`config.mk`:
```
export PLATFORM = asap7
export DESIGN_NAME = demux_dispatch_ctrl
export DESIGN_NICKNAME = d
export VERILOG_FILES = /design/src/rtl/demux_dispatch_ctrl_pkg.sv /design/src/rtl/demux_dispatch_ctrl_btn_debounce.sv /design/src/rtl/demux_dispatch_ctrl.sv
export SDC_FILE = /design/constraint.sdc
export NUM_CORES = 1
export LEC_CHECK = 0
export BUFFER_PORTS_ARGS = -buffer_cell BUFx2_ASAP7_75t_R
export CAP_MARGIN = 20
export CORE_MARGIN = 1
export CORE_UTILIZATION = 36
export CORNER = TC
export CTS_BUF_LIST = BUFx4_ASAP7_75t_R
export DETAILED_ROUTE_END_ITERATION = 8
export GPL_TIMING_DRIVEN = 0
export PLACE_DENSITY = 0.65
export REMOVE_ABC_BUFFERS = 1
export SYNTH_ARGS = -nofsm -noshare
export SYNTH_HDL_FRONTEND = slang
export SYNTH_HIERARCHICAL = 1
export SYNTH_MINIMUM_KEEP_SIZE = 0
export SYNTH_SLANG_ARGS = --single-unit
```
`constraint.sdc`:
```
# times in ps, capacitances in fF
create_clock -name Clk -period 501 [get_ports Clk]
set_input_delay 25.05 -clock Clk [delete_from_list [all_inputs] [get_ports Clk]]
set_output_delay 25.05 -clock Clk [all_outputs]
set_load 3 [all_outputs]
```
`src/rtl/demux_dispatch_ctrl_pkg.sv`:
```
// Shared definitions for the demux dispatch controller: FSM encoding, destinations
// and the destination-selection helper.
package demux_dispatch_ctrl_pkg;

  localparam logic [1:0] ST_IDLE  = 2'd0;
  localparam logic [1:0] ST_PULSE = 2'd1;
  localparam logic [1:0] ST_GAP   = 2'd2;

  localparam logic DEST_OUT1 = 1'b0;
  localparam logic DEST_OUT2 = 1'b1;

  typedef enum logic [1:0] {
    StIdle  = ST_IDLE,
    StPulse = ST_PULSE,
    StGap   = ST_GAP
  } state_e;

  // Mode 1 forces the destination from Target; Mode 0 follows the toggle register.
  function automatic logic pick_dest(input logic mode, input logic target, input logic toggle);
    return mode ? target : toggle;
  endfunction

endpackage

```
`src/rtl/demux_dispatch_ctrl_btn_debounce.sv`:
```
// Button conditioning: 2-flop synchronizer, stability counter and a one-cycle
// request pulse on each debounced rising edge.
module demux_dispatch_ctrl_btn_debounce #(
  parameter int unsigned DEBOUNCE_CYCLES = 4
) (
  input  logic Clk,
  input  logic Reset,
  input  logic btn_i,
  output logic req_o
);

  localparam int unsigned CntW = $clog2(DEBOUNCE_CYCLES + 1);

  logic            sync1_q, sync2_q;
  logic            deb_q, deb_d;
  logic [CntW-1:0] cnt_q, cnt_d;
  logic            req_q, req_d;

  always_comb begin
    cnt_d = '0;
    deb_d = deb_q;
    if (sync2_q != deb_q) begin
      if (cnt_q == CntW'(DEBOUNCE_CYCLES - 1)) begin
        deb_d = sync2_q;
      end else begin
        cnt_d = cnt_q + CntW'(1);
      end
    end
    req_d = deb_d & ~deb_q;
  end

  always_ff @(posedge Clk or posedge Reset) begin
    if (Reset) begin
      sync1_q <= 1'b0;
      sync2_q <= 1'b0;
      deb_q   <= 1'b0;
      cnt_q   <= '0;
      req_q   <= 1'b0;
    end else begin
      sync1_q <= btn_i;
      sync2_q <= sync1_q;
      deb_q   <= deb_d;
      cnt_q   <= cnt_d;
      req_q   <= req_d;
    end
  end

  assign req_o = req_q;

endmodule

```
`src/rtl/demux_dispatch_ctrl.sv`:
```
// Dispatch controller: queues debounced button requests and emits timed,
// select-stable enable pulses for the 1-to-2 demultiplexer.
module demux_dispatch_ctrl
  import demux_dispatch_ctrl_pkg::*;
#(
  parameter int unsigned DEBOUNCE_CYCLES = 4,
  parameter int unsigned PULSE_LEN       = 3,
  parameter int unsigned QUEUE_MAX       = 3
) (
  input  logic       Clk,
  input  logic       Reset,
  input  logic       Btn,
  input  logic       Mode,
  input  logic       Target,
  input  logic       Clear,
  output logic       Sel,
  output logic       E,
  output logic       Busy,
  output logic [1:0] Pending,
  output logic       Overflow
);

  localparam int unsigned PcntW = $clog2(PULSE_LEN + 1);

  logic             req;
  state_e           state_q, state_d;
  logic             sel_q, sel_d;
  logic             e_q, e_d;
  logic             tog_q, tog_d;
  logic [PcntW-1:0] pcnt_q, pcnt_d;
  logic [1:0]       pend_q, pend_d;
  logic             ovf_q, ovf_d;
  logic             inc, dec;

  demux_dispatch_ctrl_btn_debounce #(
    .DEBOUNCE_CYCLES(DEBOUNCE_CYCLES)
  ) u_btn_debounce (
    .Clk  (Clk),
    .Reset(Reset),
    .btn_i(Btn),
    .req_o(req)
  );

  always_comb begin
    state_d = state_q;
    sel_d   = sel_q;
    e_d     = e_q;
    tog_d   = tog_q;
    pcnt_d  = pcnt_q;
    unique case (state_q)
      StIdle: begin
        if (pend_q != 2'd0) begin
          state_d = StPulse;
          sel_d   = pick_dest(Mode, Target, tog_q);
          e_d     = 1'b1;
          pcnt_d  = PcntW'(1);
          if (!Mode) tog_d = ~tog_q;
        end
      end
      StPulse: begin
        if (pcnt_q == PcntW'(PULSE_LEN)) begin
          e_d     = 1'b0;
          state_d = StGap;
        end else begin
          pcnt_d = pcnt_q + PcntW'(1);
        end
      end
      StGap:   state_d = StIdle;
      default: state_d = StIdle;
    endcase
  end

  // Clear wins over any same-cycle request; an accepted dispatch is never undone.
  always_comb begin
    inc    = req;
    dec    = (state_q == StIdle) && (pend_q != 2'd0);
    pend_d = pend_q;
    ovf_d  = ovf_q;
    if (Clear) begin
      pend_d = 2'd0;
      ovf_d  = 1'b0;
    end else if (inc && !dec) begin
      if (pend_q < 2'(QUEUE_MAX)) pend_d = pend_q + 2'd1;
      else                        ovf_d  = 1'b1;
    end else if (dec && !inc) begin
      pend_d = pend_q - 2'd1;
    end
  end

  always_ff @(posedge Clk or posedge Reset) begin
    if (Reset) begin
      state_q <= StIdle;
      sel_q   <= DEST_OUT1;
      e_q     <= 1'b0;
      tog_q   <= DEST_OUT1;
      pcnt_q  <= '0;
      pend_q  <= 2'd0;
      ovf_q   <= 1'b0;
    end else begin
      state_q <= state_d;
      sel_q   <= sel_d;
      e_q     <= e_d;
      tog_q   <= tog_d;
      pcnt_q  <= pcnt_d;
      pend_q  <= pend_d;
      ovf_q   <= ovf_d;
    end
  end

  assign Sel      = sel_q;
  assign E        = e_q;
  assign Busy     = (state_q != StIdle);
  assign Pending  = pend_q;
  assign Overflow = ovf_q;

endmodule
```
`asap7_excerpts/config.mk`:
```
# From asap7/config.mk (excerpt)
# A value set with ?= is a default, which the design's own settings replace.
export DONT_USE_CELLS          = *x1p*_ASAP7* *xp*_ASAP7*
export DONT_USE_CELLS          += SDF* ICG*
export IO_PLACER_H             ?= M4
export IO_PLACER_V             ?= M5
export PLACE_DENSITY ?= 0.60
export MIN_ROUTING_LAYER       ?= M2
export MIN_CLK_ROUTING_LAYER   ?= M4
export MAX_ROUTING_LAYER       ?= M7
```
`asap7_excerpts/tech.lef`:
```
# From asap7/lef/asap7_tech_1x_201209.lef (excerpt)
LAYER M1
  TYPE ROUTING ;
  DIRECTION VERTICAL ;
  PITCH 0.036 ;
  WIDTH 0.018 ;
END M1
LAYER M2
  TYPE ROUTING ;
  DIRECTION HORIZONTAL ;
  WIDTH 0.018 ;
  PITCH 0.045 0.036 ;
END M2
LAYER M3
  TYPE ROUTING ;
  DIRECTION VERTICAL ;
  PITCH 0.036 ;
  WIDTH 0.018 ;
END M3
LAYER M4
  TYPE ROUTING ;
  DIRECTION HORIZONTAL ;
  PITCH 0.048 ;
  WIDTH 0.024 ;
END M4
LAYER M5
  TYPE ROUTING ;
  DIRECTION VERTICAL ;
  PITCH 0.048 ;
  WIDTH 0.024 ;
END M5
LAYER M6
  TYPE ROUTING ;
  DIRECTION HORIZONTAL ;
  PITCH 0.064 ;
  WIDTH 0.032 ;
END M6
LAYER M7
  TYPE ROUTING ;
  DIRECTION VERTICAL ;
  PITCH 0.064 ;
  WIDTH 0.032 ;
  TYPE ROUTING ;
  DIRECTION VERTICAL ;
END M7
# From asap7/lef/asap7sc7p5t_28_R_1x_220121a.lef (excerpt)
SITE asap7sc7p5t
  CLASS CORE ;
  SIZE 0.054 BY 0.270 ;
END asap7sc7p5t
```
`asap7_excerpts/setRC.tcl`:
```
# From asap7/setRC.tcl (excerpt)
# Resistance in kohm and capacitance in fF, per um of wire. Final timing uses extracted values instead.
set_layer_rc -layer M2 -resistance 4.62311E-02 -capacitance 1.84542E-01
set_layer_rc -layer M3 -resistance 3.63251E-02 -capacitance 1.53955E-01
set_layer_rc -layer M4 -resistance 2.03083E-02 -capacitance 1.89434E-01
set_layer_rc -layer M5 -resistance 1.93005E-02 -capacitance 1.71593E-01
set_layer_rc -layer M6 -resistance 1.18619E-02 -capacitance 1.76146E-01
set_layer_rc -layer M7 -resistance 1.25311E-02 -capacitance 1.47030E-01
set_wire_rc -signal -resistance 3.23151E-02 -capacitance 1.73323E-01
set_wire_rc -clock -resistance 5.13971E-02 -capacitance 1.44549E-01
```
`asap7_excerpts/cells.lib`:
```
/* Parts of the Liberty data used for synthesis and timing (excerpt, values as in the source).
   Cells: for some kinds of gate, the type with the most total area after synthesis of run 1. It
   also covers part of the worst setup path after layout of run 1. Delay tables are given for some
   arcs of that path. Further tables are examples, with their first few index points only. Units and
   nominal conditions, the same in each file, are given once. Everything else is left out. */
/* asap7/lib/NLDM/asap7sc7p5t_AO_RVT_TT_nldm_211120.lib.gz */
library (asap7sc7p5t_AO_RVT_TT_nldm_211120) {
  delay_model : table_lookup;
  capacitive_load_unit (1,ff);
  leakage_power_unit : "1pW";
  time_unit : "1ps";
  voltage_unit : "1V";
  nom_temperature : 25;
  nom_voltage : 0.7;
  operating_conditions (PVT_0P7V_25C) {
    process : 1;
    temperature : 25;
    voltage : 0.7;
  }
  cell (AOI21x1_ASAP7_75t_R) {
    area : 0.11664;
    leakage_power () {
      value : 126.959;
    }
    pin (Y) {
      direction : output;
      function : "(!A1 * !B) + (!A2 * !B)";
    }
    pin (A1) {
      direction : input;
      capacitance : 1.11252;
    }
    pin (A2) {
      direction : input;
      capacitance : 0.963289;
    }
    pin (B) {
      direction : input;
      capacitance : 1.13437;
    }
  }
}
/* asap7/lib/NLDM/asap7sc7p5t_INVBUF_RVT_TT_nldm_220122.lib.gz */
library (asap7sc7p5t_INVBUF_RVT_TT_nldm_211120) {
  lu_table_template (delay_template_7x7_x1) {
    variable_1 : input_net_transition;
    variable_2 : total_output_net_capacitance;
  }
  power_lut_template (power_template_7x7_x1) {
    variable_1 : input_transition_time;
    variable_2 : total_output_net_capacitance;
  }
  cell (INVx1_ASAP7_75t_R) {
    area : 0.04374;
    leakage_power () {
      value : 51.1588;
    }
    pin (Y) {
      direction : output;
      function : "!A";
      internal_power () {
        related_pin : "A";
        rise_power (power_template_7x7_x1) {
          index_1 ("5, 10");
          index_2 ("0.72, 1.44, 2.88");
          values ( \
            "0.121576, 0.124757, 0.126906", \
            "0.116237, 0.119238, 0.120157" \
          );
        }
      }
    }
    pin (A) {
      direction : input;
      capacitance : 0.619928;
    }
  }
  cell (INVx5_ASAP7_75t_R) {
    area : 0.10206;
    pin (Y) {
      direction : output;
      function : "!A";
      timing () {
        related_pin : "A";
        timing_sense : negative_unate;
        timing_type : combinational;
        cell_rise (delay_template_7x7_x1) {
          index_1 ("5, 10, 20, 40, 80, 160, 320");
          index_2 ("2.88, 5.76, 11.52, 23.04, 46.08, 92.16, 184.32");
          values ( \
            "6.07699, 8.45419, 13.1242, 22.3235, 40.7127, 77.4912, 151.029", \
            "7.86283, 10.3003, 14.9342, 24.1647, 42.5164, 79.2894, 152.796", \
            "10.396, 13.6322, 18.6898, 27.8159, 46.337, 83.1016, 156.507", \
            "13.8627, 18.4145, 25.2708, 35.5422, 53.9914, 90.9095, 164.131", \
            "18.6264, 24.9926, 34.5325, 48.3537, 69.0768, 105.724, 178.865", \
            "25.1195, 33.8131, 47.0481, 66.3447, 94.802, 136.269, 209.942", \
            "34.117, 45.9041, 64.0148, 91.1463, 129.657, 187.087, 271.032" \
          );
        }
      }
    }
    pin (A) {
      direction : input;
      capacitance : 2.90749;
    }
  }
}
/* asap7/lib/NLDM/asap7sc7p5t_SEQ_RVT_TT_nldm_220123.lib */
library (asap7sc7p5t_SEQ_RVT_TT_nldm_220123) {
  lu_table_template (delay_template_7x7) {
    variable_1 : input_net_transition;
    variable_2 : total_output_net_capacitance;
  }
  power_lut_template (passive_power_template_7x1) {
    variable_1 : input_transition_time;
  }
  cell (DFFASRHQNx1_ASAP7_75t_R) {
    area : 0.37908;
    leakage_power () {
      value : 288.555;
    }
    pin (QN) {
      direction : output;
      function : "IQN";
      timing () {
        related_pin : "CLK";
        timing_sense : non_unate;
        timing_type : rising_edge;
        cell_fall (delay_template_7x7) {
          index_1 ("5, 10, 20, 40, 80, 160, 320");
          index_2 ("0.72, 1.44, 2.88, 5.76, 11.52, 23.04, 46.08");
          values ( \
            "52.3163, 58.133, 67.2161, 80.6453, 102.26, 141.037, 216.121", \
            "54.0278, 59.8579, 68.9454, 82.3745, 103.994, 142.767, 217.848", \
            "57.3852, 63.2169, 72.3062, 85.7377, 107.359, 146.133, 221.215", \
            "63.0432, 68.8819, 77.9739, 91.4094, 113.046, 151.79, 226.828", \
            "71.2421, 77.1001, 86.1947, 99.6339, 121.274, 160.028, 235.072", \
            "82.509, 88.3227, 97.4044, 110.844, 132.466, 171.227, 246.26", \
            "97.6352, 103.419, 112.47, 125.896, 147.549, 186.348, 261.403" \
          );
        }
      }
    }
    pin (CLK) {
      direction : input;
      capacitance : 0.462899;
      internal_power () {
        when : "(!D * !RESETN * !SETN * !QN)";
        rise_power (passive_power_template_7x1) {
          index_1 ("5, 10, 20");
          values ( \
            "0.267014, 0.264108, 0.259228" \
          );
        }
      }
    }
    pin (D) {
      direction : input;
      capacitance : 0.561679;
    }
    pin (RESETN) {
      direction : input;
      capacitance : 0.73979;
    }
    pin (SETN) {
      direction : input;
      capacitance : 1.07945;
    }
    ff (IQN,IQNN) {
      clear : "!SETN";
      clocked_on : "CLK";
      next_state : "!D";
      preset : "!RESETN";
    }
  }
}
/* asap7/lib/NLDM/asap7sc7p5t_SIMPLE_RVT_TT_nldm_211120.lib.gz */
library (asap7sc7p5t_SIMPLE_RVT_TT_nldm_211120) {
  lu_table_template (delay_template_7x7_x1) {
    variable_1 : input_net_transition;
    variable_2 : total_output_net_capacitance;
  }
  cell (AND2x4_ASAP7_75t_R) {
    area : 0.1458;
    pin (Y) {
      direction : output;
      function : "(A * B)";
      timing () {
        related_pin : "B";
        timing_sense : positive_unate;
        timing_type : combinational;
        cell_fall (delay_template_7x7_x1) {
          index_1 ("5, 10, 20, 40, 80, 160, 320");
          index_2 ("2.88, 5.76, 11.52, 23.04, 46.08, 92.16, 184.32");
          values ( \
            "18.3162, 21.3482, 26.6195, 36.3017, 55.1706, 92.8013, 167.824", \
            "19.9531, 23.0185, 28.2811, 37.9827, 56.8738, 94.4759, 169.524", \
            "23.5853, 26.6441, 31.7598, 41.4438, 60.4536, 98.0235, 173.079", \
            "29.9107, 33.0329, 38.357, 48.0821, 66.9339, 104.49, 179.53", \
            "38.7101, 42.114, 47.6299, 57.5061, 76.3985, 113.999, 188.973", \
            "51.1006, 54.7865, 60.7765, 70.838, 89.8479, 127.557, 202.445", \
            "68.4431, 72.7594, 79.2852, 89.8106, 108.917, 146.392, 221.453" \
          );
        }
      }
    }
    pin (A) {
      direction : input;
      capacitance : 1.02282;
    }
    pin (B) {
      direction : input;
      capacitance : 0.986417;
    }
  }
  cell (NAND2x1_ASAP7_75t_R) {
    area : 0.08748;
    leakage_power () {
      value : 91.2355;
    }
    pin (Y) {
      direction : output;
      function : "(!A) + (!B)";
    }
    pin (A) {
      direction : input;
      capacitance : 0.990183;
    }
    pin (B) {
      direction : input;
      capacitance : 0.990331;
    }
  }
  cell (XOR2x2_ASAP7_75t_R) {
    area : 0.16038;
    leakage_power () {
      value : 239.295;
    }
    pin (Y) {
      direction : output;
      function : "(A * !B) + (!A * B)";
    }
    pin (A) {
      direction : input;
      capacitance : 0.920837;
    }
    pin (B) {
      direction : input;
      capacitance : 0.972031;
    }
  }
}
```
Word-level counts from Yosys, hierarchy flattened
Index checks and enable logic that the tools add are counted.

Equality and inequality tests: 9. Reduce and logical (&&, ||, !) cells: 18. Add/subtract/negate cells: 4. Bitwise logic cells: 4. Multiplexer cells: 20. Order comparisons: 1.

Operator list (count): 2-bit 2-to-1 mux (7); 3-bit AND reduction (3); 1-bit 2-to-1 mux (8); 2-bit inequality test (second input constant) (4); 2-bit one-hot mux with 2 select lines (2); 2-bit AND reduction (4); 2-bit nonzero test (4); 3-bit 2-to-1 mux (2); 2-bit by 1-bit adder with 2-bit output (second input constant) (2); 3-bit by 1-bit adder with 3-bit output (second input constant) (1); 3-bit by 2-bit equality test with 1-bit output (second input constant) (1); 1-bit logical AND (3); 3-bit by 2-bit inequality test with 1-bit output (second input constant) (1); 1-bit inverter (3); 3-bit nonzero test (1); 2-bit by 1-bit equality test with 1-bit output (second input constant) (1); 2-bit equality test (second input constant) (1); 1-bit logical NOT (2); 2-bit logical NOT (1); 2-bit < comparator (second input constant) (1); 1-bit one-hot mux with 2 select lines (1); 2-bit by 1-bit subtractor with 2-bit output (second input constant) (1); 1-bit bitwise AND (1); 1-bit inequality test (1).

Register bits after elaboration: 17.

Depth between registers and ports, before layout
Gate-level depths: netlist of run 1.

Depth in word-level cells: 6. Gate-level depth with buffers: 4.

Modules after synthesis
The synthesis of run 1 kept the hierarchy.

By module, submodules not included: demux_dispatch_ctrl (area an instance 7.625 sq um, times used 1, seq. area each 3.791 sq um, cells each 55); demux_dispatch_ctrl_btn_debounce (area an instance 4.024 sq um, times used 1, seq. area each 2.654 sq um, cells each 23).

Worst setup path before layout of run 1
No wires, ideal clock.

Path kind: reg-to-reg. Start: register state_q[1]. End: register pcnt_q[1]. Clock period less this slack: 189.1 ps. Arrival: 166.5 ps. Stages on the path, launching flop included: 4. Slack: 311.9 ps. Data required time: 478.4 ps. Path through: DFFASRHQNx1 AND2x4 NAND2x1 AO32x1.

Cells in the longest elaborated chain, start to end: 3.

RTL lines: from (decl) (RTL line demux_dispatch_ctrl.sv:26) `state_e state_q, state_d;`; from (signal assigned) (RTL line demux_dispatch_ctrl.sv:92) `state_q <= StIdle;`; from (signal assigned) (RTL line demux_dispatch_ctrl.sv:100) `state_q <= state_d;`; 2-bit by 1-bit equality test with 1-bit output or 2-bit logical NOT (tied branches) (RTL line demux_dispatch_ctrl.sv:50) `unique case (state_q)`; 2-bit inequality test (no source line) or 2-bit nonzero test (tied branches); 3-bit AND reduction (no source line); to (signal assigned) (RTL line demux_dispatch_ctrl.sv:104) `pcnt_q <= pcnt_d;`; to (decl) (RTL line demux_dispatch_ctrl.sv:30) `logic [PcntW-1:0] pcnt_q, pcnt_d;`.

Several ways; a longest one is shown, not always the timed one. A chain may end at the register's enable or synchronous reset.

Worst setup path in the final report of run 1
Start: register state_q[1]. End: output port Busy.

Cells in the longest elaborated chain, start to end: 1.

RTL lines: 2-bit nonzero test (RTL line demux_dispatch_ctrl.sv:112) `assign Busy = (state_q != StIdle);`; to (decl) (RTL line demux_dispatch_ctrl.sv:18) `output logic Busy,`.

Every way passes these cells.

Use of the excerpt's cells after synthesis of run 1
Instances and area: DFFASRHQNx1 (count 17, total area 6.444 sq um); INVx1 (count 18, total area 0.787 sq um); NAND2x1 (count 6, total area 0.525 sq um); XOR2x2 (count 3, total area 0.481 sq um); AOI21x1 (count 4, total area 0.467 sq um); AND2x4 (count 1, total area 0.146 sq um); INVx5 (count 1, total area 0.102 sq um); types not in the excerpt (16) (count 28, total area 2.697 sq um); total (count 78, total area 11.649 sq um).

Cell delays on the worst setup path of the routed design of run 1
With extracted wires. A load is pins plus wire; the timer also models wire resistance, so a delay can differ from the table's value at that load.

Path kind: reg-to-output. Clock arrival at the launching flip-flop: 51.3 ps.

Arcs: DFFASRHQNx1 (timing arc CLK -> QN, edge in and out rise -> fall, wire delay to the input 0.0 ps, input slew 20.9 ps, fanout 5, output load 3.75 fF, arc delay 76.5 ps); AND2x4 (timing arc B -> Y, edge in and out fall -> fall, wire delay to the input 0.3 ps, input slew 45.2 ps, fanout 8, output load 8.45 fF, arc delay 36.3 ps); INVx5 (timing arc A -> Y, edge in and out fall -> rise, wire delay to the input 0.8 ps, input slew 20.9 ps, fanout 3, output load 1.97 fF, arc delay 9.5 ps); BUFx2 (timing arc A -> Y, edge in and out rise -> rise, wire delay to the input 0.1 ps, input slew 9.8 ps, fanout 1, output load 3.14 fF, arc delay 22.6 ps).

Arrival: 197.6 ps. Data required time: 476.0 ps. Slack: 278.4 ps.

==> results.yml, run 1 <==
place:
  numPortBuffers: 11
  hpwl_um: 125
  placed_area_um2: 14.3
  place_inst: 144
  pre_cts_slack_ps: 297
  place_congestion: 0.463
worst_setup_path:
  worst-setup-path-type: "reg -> out"
  critPathLaunchType: "flip-flop"
  worstPathArrival_ps: 198
  slowest_delay_ps: 76
  endpoint_kind: "output port"
  rr_endpoint: "pcnt_q[1]"
  critPathMaxFanout: 8
  reg2reg_from: "state_q[1]"
  ff2ff_setup_slack_ps: 300
  cp_data_required_time_ps: 476
  r2r_cells: 3
  cp_cell_sequence: "AND2x4, INVx5, BUFx2"
  cp_slowest_cell: "DFFASRHQNx1"
yosys:
  syn_avg_cell_area_um2: 0.149
  yosysTopAreaCell: "DFFASRHQNx1"
  yosysSeqAreaShare_pct: 55.3
  yosys.cell_count.top_type: "INVx1"
  yosys.area.top_type_share_pct: 55.3
  ys_seq_elements: 17
  synthesis.area_um2: 11.6
  syn_inst: 78
  async_reset_ff_share_pct: 100
  ys.flop_type: "DFFASRHQNx1"
  synth_commonest_cells: "18 x INVx1, 17 x DFFASRHQNx1, 6 x NAND2x1"
  synth_area_leaders: "DFFASRHQNx1 55%, INVx1 6.8%, NAND2x1 4.5%, XOR2x2 4.1%, AOI21x1 4.0%"
  ys_types: 23
  ys_warn_count: 33
timing:
  fin_crit_sh_pct: 44.4
  slew_viol_final: 0
  hold_viol: 0
  slew_headroom_pct: 73.4
  tns_ps: 0
  skew_ps: 3.35
  rsz0062_at_grt: "false"
  fmax_ghz: 4.49
  tightest_slew_ps: 85.2
  final-setup-viol-count: 0
  min_period_ps: 223
  setup_ws_ps: 278
cts:
  cts_resized: 0
  clockRootBuffer: "BUFx4"
  clkSinkCount: 17
  clock_path_buffers: 2
  clk_latency_ps: 51
  cts_tree: "built"
  path_clk_slew_ps: 21
  htreeDepth: 1
  cts_made_buffers: 3
floorplanning:
  die_h_um: 7.69
  initial_core_util_pct: 38.4
  core_area_um2: 30.3
  die_area_um2: 59.1
  rows: 20
  ios: 12
  die_x_um: 7.69
drt:
  drt-vias-per-instance: 4.81
  wirelength_um: 163
  vias: 736
  drt_pass1_iterations: 2
  wire_per_inst_um: 1.07
  drcViolationCount: 0
  postRouteAntennaNets: 0
  first_iter_violations: 9
job:
  maxCapViolCount: 0
worst_hold_path:
  min_to: "Overflow"
  worstHoldStart: "Clear"
  hp-class: "in -> reg"
  whs_path_depth: 3
global_routing:
  grt_pass1_wl_um: 288
  grt_max_degree: 11
  grt_pass1_vias: 733
  grt-ovfl-total: 0
  track_usage_pct: 3.75
power_and_ir_drop:
  total_power_mw: 0.117
  p_per_area_nw_per_um2: 7780
  vdd_ir_drop_max_mv: 3.36
  p_leak_nw: 9.70
cells_and_area:
  syn2layout_area_growth_pct: 28.8
  diodes: 0
  fin_area_um2: 15.0
  multi_input_area_um2: 4.23
  final-seq-area_um2: 6.44
  layout.nets: 120
  n_fill_cell: 145
  fin_cells: 153
  drive_gt1_share_pct: 30.1
outcome:
  status: "finished, final reports clean"
[where the power goes]
group	total [mW]	internal (mW)	switching, mW
logic	0.0380	0.0213	0.0168
clock network	0.0241	0.0114	0.0127
registers	0.0547	0.0449	0.00974
[through the flow]
step | utilization, % | hold slack (ps)
6_report | 49.5 | 0.474
4_1_cts | 49.5 | 0.188
5_1_grt | 49.5 | 0.626
3_5_place_dp | 47.1 | 30.6
2_1_floorplan | - | 14.7
3_3_place_gp | 47.1 | 30.6
[state kept, by name, indices dropped and copies added (netlist names)]
register                count
Sel                         1
u_btn_debounce/cnt_q        3
state_q                     2
Overflow                    1
u_btn_debounce/deb_q        1
pcnt_q                      2
u_btn_debounce/sync1_q      1
tog_q                       1
E                           1
u_btn_debounce/sync2_q      1
u_btn_debounce/req_o        1
Pending                     2
[metal layers]
metal / wire length [µm] / part of all wire, % / track usage, % / up-vias
M4: 13 / 8.0 / 1.63 / 7
M1: - / - / - / 299
M3: 74 / 45 / 7.35 / 28
M5: 6 / 3.7 / 1.88 / 0
M2: 68 / 42 / 7.61 / 402
M6: 0 / 0 / 0 / 0
M7: 0 / 0 / 0 / -
[worst max-delay path, delay by kind of cell, from the launching register on]
family        cells  cell delay [ps]
flops             1               76
simple gates      1               36
buf+inv           2               32
[area by class of cell]
type / instances / share of cell area [%]
clock buffer: 3 / 2.04
sequential: 17 / 43.0
tap: 40 / 7.77
tie: 17 / 4.96
timing repair buffer: 16 / 7.77
multi-input combinational: 40 / 28.2
clock inverter: 1 / 0.389
inverter: 19 / 5.93
[how the worst max path moves through the flow]
stage / slack (ps) / cells after the start / startpoint / endpoint
2_1_floorplan: 312 / 3 / state_q[1] / pcnt_q[1]
3_3_place_gp: 300 / 3 / state_q[1] / pcnt_q[1]
3_5_place_dp: 297 / 3 / state_q[1] / pcnt_q[1]
4_1_cts: 279 / 3 / state_q[1] / Busy
5_1_grt: 273 / 3 / state_q[1] / Busy
6_report: 278 / 3 / state_q[1] / Busy
[placed cells by master, fill, tap and decap left out, drive strengths merged]
master	n
AND2	4
AND3	3
AND4	3
OR3	3
OAI21	1
INV	20
NAND2	6
AO32	2
DFFASRHQN	17
AO33	1
OR2	1
AOI21	4
XNOR2	1
OA21	1
OR4	1
OA211	1
TIEHI	17
BUF	19
XOR2	3
AO21	2
NOR2	3
[cell families after synthesis]
group / after synthesis / share of synthesized area, %
XOR/XNOR: 4 / 5.51
other: 2 / 0.751
buffers and inverters: 19 / 7.63
flip-flops: 17 / 55.3
AO/OA/AOI/OAI: 12 / 11.6
AND/OR/NAND/NOR: 24 / 19.1
[what timing repair did]
item                      in CTS  in global routing
hold endpoints to repair      19                  0
hold buffers                   5                  0
setup buffers                  0                  0
(Power assumes the default switching activity.)
==> run 2, diff against run 1 <==
==> constraint.sdc (replaced) <==
# times in ps, capacitances in fF
create_clock -name Clk -period 210 [get_ports Clk]
set_input_delay 10.5 -clock Clk [delete_from_list [all_inputs] [get_ports Clk]]
set_output_delay 10.5 -clock Clk [all_outputs]
set_load 3 [all_outputs]
==> results.yml, run 2 (same netlist as run 1, synthesis figures left out) <==
drt:
  drcViolationCount: 0
  drt_pass1_iterations: 2
  highest_layer: "M5"
  drt-vias-per-instance: 4.81
  first_iter_violations: 6
  m4WireLength_um: 14
  wire_per_inst_um: 1.05
  m2_length_um: 68
  vias: 755
  postRouteAntennaNets: 0
  wl_m3_um: 76
  wirelength_um: 165
timing:
  slew_viol_final: 0
  rsz0062_at_grt: "false"
  hold_viol: 0
  skew_ps: 3.22
  hold_slack_ps: 0.902
  fmax_ghz: 5.17
  final-setup-viol-count: 0
  slew_headroom_pct: 73.4
  fin_crit_sh_pct: 92.1
  tns_ps: 0
  tightest_slew_ps: 85.2
  min_period_ps: 193
cells_and_area:
  syn2layout_area_growth_pct: 31.5
  regMostFlops: "u_btn_debounce/cnt_q"
  final_cell_mix: "18 x INVx1, 18 x BUFx2, 17 x DFFASRHQNx1, 17 x TIEHIx1, 6 x NAND2x1"
  fin_cells: 157
  diodes: 0
  layout.nets: 124
  drive_gt1_share_pct: 32.5
  largest_reg_flops: 3
global_routing:
  track_usage_pct: 3.78
  grt_max_degree: 11
  grt-ovfl-total: 0
  grt_pass1_vias: 740
  grt_pass1_wl_um: 290
cts:
  clk_latency_ps: 51
  clock_path_buffers: 2
  cts_made_buffers: 3
  clkSinkCount: 17
  cts_tree: "built"
  clockRootBuffer: "BUFx4"
  path_clk_slew_ps: 20
  htreeDepth: 1
worst_setup_path:
  critPathMaxFanout: 5
  crit_family: "flip-flops"
  r2r_cells: 3
  cp_num_buf_inv: 2
  slowest_delay_ps: 73
  cp_num_cells: 2
  worstPathArrival_ps: 183
  cp_slowest_cell: "DFFASRHQNx1"
  critPathLaunchType: "flip-flop"
  endpoint_kind: "output port"
  cp_cell_sequence: "INVx1, BUFx2"
  worst-setup-path-type: "reg -> out"
  cp_data_required_time_ps: 200
floorplanning:
  die_area_um2: 59.1
  ios: 12
  die_x_um: 7.69
  rows: 20
  core_area_um2: 30.3
  die_h_um: 7.69
  initial_core_util_pct: 38.4
power_and_ir_drop:
  p_sw_share_pct: 33.4
  p_per_area_nw_per_um2: 18300
  p_comb_share_pct: 33.4
  clockPowerShare_pct: 20.3
  p_leak_nw: 10.2
  switching_power_mw: 0.0937
  internal-power_mw: 0.187
  total_power_mw: 0.281
  vdd_ir_drop_max_mv: 8.06
  pwr-share-seq_pct: 46.3
place:
  numPortBuffers: 11
  place_inst: 144
  place_congestion: 0.463
  hpwl_um: 125
outcome:
  status: "finished, final reports clean"
job:
  maxCapViolCount: 0
worst_hold_path:
  hp-class: "in -> async"
run 2: what timing repair did:
action,CTS,global route
resized for setup,0,0
setup buffers,0,2
setup endpoints to repair,0,1
hold buffers,7,0
hold endpoints to repair,21,0
run 2: final timing paths:
check / start / endpoint / slack, ps
worst max-delay path: Pending[1] / Pending[1] / 17
worst min-delay path: Reset / u_btn_debounce/req_o / 0.9
worst max register to register: state_q[0] / pcnt_q[1] / 23
worst min register to register: u_btn_debounce/sync1_q / u_btn_debounce/sync2_q / 48
max in group asynchronous: Reset / Overflow / 177
min in group Clk: Clear / Overflow / 1
run 2: cell type report:
class                      count  area (µm²)
clock buffer                   3       0.306
clock inverter                 1      0.0583
fill                         145        15.0
inverter                      19       0.889
multi-input combinational     40        4.23
sequential                    17        6.44
tap                           40        1.17
tie                           17       0.744
timing repair buffer          20        1.49
run 2: power groups by stage:
stage                     clock network (mW)  registers [mW]  logic [mW]
after floorplan                            0           0.130      0.0762
after global placement                     0           0.132      0.0882
after detailed placement                   0           0.133      0.0888
after CTS                             0.0582           0.131      0.0915
after global routing                  0.0608           0.132      0.0984
final                                 0.0571           0.130      0.0936
run 2: tightest hold or removal path, delay by kind of cell:
kind,cells,cell delay (ps)
buffers and inverters,4,75
run 2: stage by stage:
step	setup WS [ps]	utilization, %	cell area (µm²)
2_1_floorplan	20.9	-	12.3
3_5_place_dp	5.93	47.1	14.3
6_report	16.6	50.5	15.3
3_3_place_gp	8.61	47.1	14.3
5_1_grt	10.4	50.5	15.3
4_1_cts	2.23	50.0	15.1
run 2: layer usage:
| layer | vias up | global-route usage [%] |
|---|---|---|
| M2 | 407 | 7.61 |
| M6 | 0 | 0 |
| M4 | 7 | 1.63 |
| M3 | 34 | 7.45 |
| M1 | 307 | - |
| M5 | 0 | 1.88 |
| M7 | - | 0 |
==> run 3, diff against run 2 <==
--- a/config.mk
+++ b/config.mk
@@ -5,7 +5,7 @@
 export SDC_FILE = /design/constraint.sdc
 export NUM_CORES = 1
 export LEC_CHECK = 0
-export BUFFER_PORTS_ARGS = -buffer_cell BUFx2_ASAP7_75t_R
+export BUFFER_PORTS_ARGS = -buffer_cell BUFx4_ASAP7_75t_R
 export CAP_MARGIN = 20
 export CORE_MARGIN = 1
 export CORE_UTILIZATION = 36
==> results.yml, run 3 (same netlist as run 1, synthesis figures left out) <==
drt:
  drt_pass1_iterations: 3
  first_iter_violations: 13
  vias: 748
  drt-vias-per-instance: 4.76
  wirelength_um: 176
  drcViolationCount: 0
  wire_per_inst_um: 1.12
  postRouteAntennaNets: 0
timing:
  skew_ps: 2.31
  slew_headroom_pct: 73.9
  fin_crit_sh_pct: 96.2
  fmax_ghz: 4.95
  tightest_slew_ps: 83.6
  slew_viol_final: 0
  tns_ps: 0
  final-setup-viol-count: 0
  min_period_ps: 202
  setup_ws_ps: 7.90
  rsz0062_at_grt: "false"
  hold_viol: 0
worst_setup_path:
  worstPathArrival_ps: 192
  slowest_delay_ps: 70
  cp_num_buf_inv: 2
  cp_data_required_time_ps: 200
  critPathMaxFanout: 8
  r2r_cells: 3
  cp_slowest_cell: "DFFASRHQNx1"
  crit_family: "flip-flops"
  rr_endpoint: "pcnt_q[1]"
  cp_cell_sequence: "AND2x4, INVx5, BUFx4"
  ff2ff_setup_slack_ps: 16
  worst-setup-path-type: "reg -> out"
  critPathLaunchType: "flip-flop"
  endpoint_kind: "output port"
  reg2reg_from: "state_q[0]"
cts:
  path_clk_slew_ps: 19
  clock_path_buffers: 2
  clk_latency_ps: 50
  cts_made_buffers: 3
  clkSinkCount: 17
  clockRootBuffer: "BUFx4"
  htreeDepth: 1
  cts_tree: "built"
  cts_resized: 0
cells_and_area:
  largest_reg_flops: 3
  drive_gt1_share_pct: 32.5
  multi_input_area_um2: 4.23
  regMostFlops: "u_btn_debounce/cnt_q"
  syn2layout_area_growth_pct: 34.8
  final_cell_mix: "18 x INVx1, 17 x DFFASRHQNx1, 17 x TIEHIx1, 15 x BUFx4"
  n_fill_cell: 184
  utilization_pct: 51.8
  final-seq-area_um2: 6.44
  layout.cells.most_common: "INVx1"
  diodes: 0
  fin_area_um2: 15.7
  layout.nets: 124
job:
  maxCapViolCount: 0
floorplanning:
  ios: 12
  die_x_um: 7.69
  initial_core_util_pct: 38.4
  die_h_um: 7.69
  rows: 20
  core_area_um2: 30.3
  die_area_um2: 59.1
power_and_ir_drop:
  vdd_ir_drop_max_mv: 7.74
  total_power_mw: 0.291
  p_leak_nw: 11.2
  p_per_area_nw_per_um2: 18500
place:
  hpwl_um: 134
  placed_area_um2: 14.6
  pre_cts_slack_ps: 5.68
  numPortBuffers: 11
  place_congestion: 0.468
global_routing:
  grt-ovfl-total: 0
  track_usage_pct: 3.91
  grt_pass1_vias: 737
  grt_pass1_wl_um: 299
  grt_max_degree: 11
outcome:
  status: "finished, final reports clean"
worst_hold_path:
  hp-class: "in -> async"
run 3: cell types whose count changed in the layout (fill, tap and decap cells not counted):
cell   before  now
BUFx4       3   15
BUFx3       2    3
INVx2       1    0
BUFx2      18    6
run 3: repair_timing:
action                                  4_1_cts  5_1_grt
setup buffers                                 0        3
hold buffers                                  6        0
endpoints found under the hold margin        20        0
endpoints found under the setup margin        0        1
run 3: worst max path at each step:
| stage | depth (start not counted) | startpoint | slack, ps | end |
|---|---|---|---|---|
| after detailed placement | 3 | state_q[1] | 6 | pcnt_q[1] |
| after global placement | 3 | state_q[1] | 9 | pcnt_q[1] |
| final | 3 | state_q[0] | 8 | Busy |
| after floorplan | 3 | state_q[1] | 21 | pcnt_q[1] |
| after global routing | 3 | state_q[1] | 4 | Busy |
| after CTS | 3 | state_q[1] | 0.4 | Busy |
run 3: final cells by class:
type                            count  share of cell area (%)
Multi-Input combinational cell     40                    26.9
Inverter                           19                    5.66
Tap cell                           40                    7.43
Tie cell                           17                    4.74
Sequential cell                    17                    41.0
Clock buffer                        4                    2.60
Timing Repair Buffer               20                    11.6
run 3: report_power, final:
part | switching (mW) | internal, mW | total, mW
Clock | 0.0283 | 0.0342 | 0.0625
Sequential | 0.0231 | 0.107 | 0.130
Combinational | 0.0414 | 0.0570 | 0.0984
run 3: stage by stage:
| stage | hold WS (ps) | instances |
|---|---|---|
| 2_1_floorplan | 0.124 | 93 |
| 3_3_place_gp | 23.0 | 144 |
| 3_5_place_dp | 23.1 | 144 |
| 4_1_cts | 1.14 | 154 |
| 5_1_grt | 0.192 | 157 |
| 6_report | 0.160 | 157 |
run 3: tightest hold or removal path: stages:
cell   delay (ps)
BUFx2          15
BUFx4          24
INVx1          36
run 3: metal layers:
metal | up-vias | global-route usage (%) | share of wire (%) | routed length (µm)
M4 | 7 | 1.34 | 5.1 | 9
M7 | - | 0 | 0 | 0
M6 | 0 | 0 | 0 | 0
M1 | 307 | - | - | -
M3 | 23 | 7.77 | 50 | 88
M2 | 411 | 8.57 | 41 | 73
M5 | 0 | 1.44 | 2.3 | 4
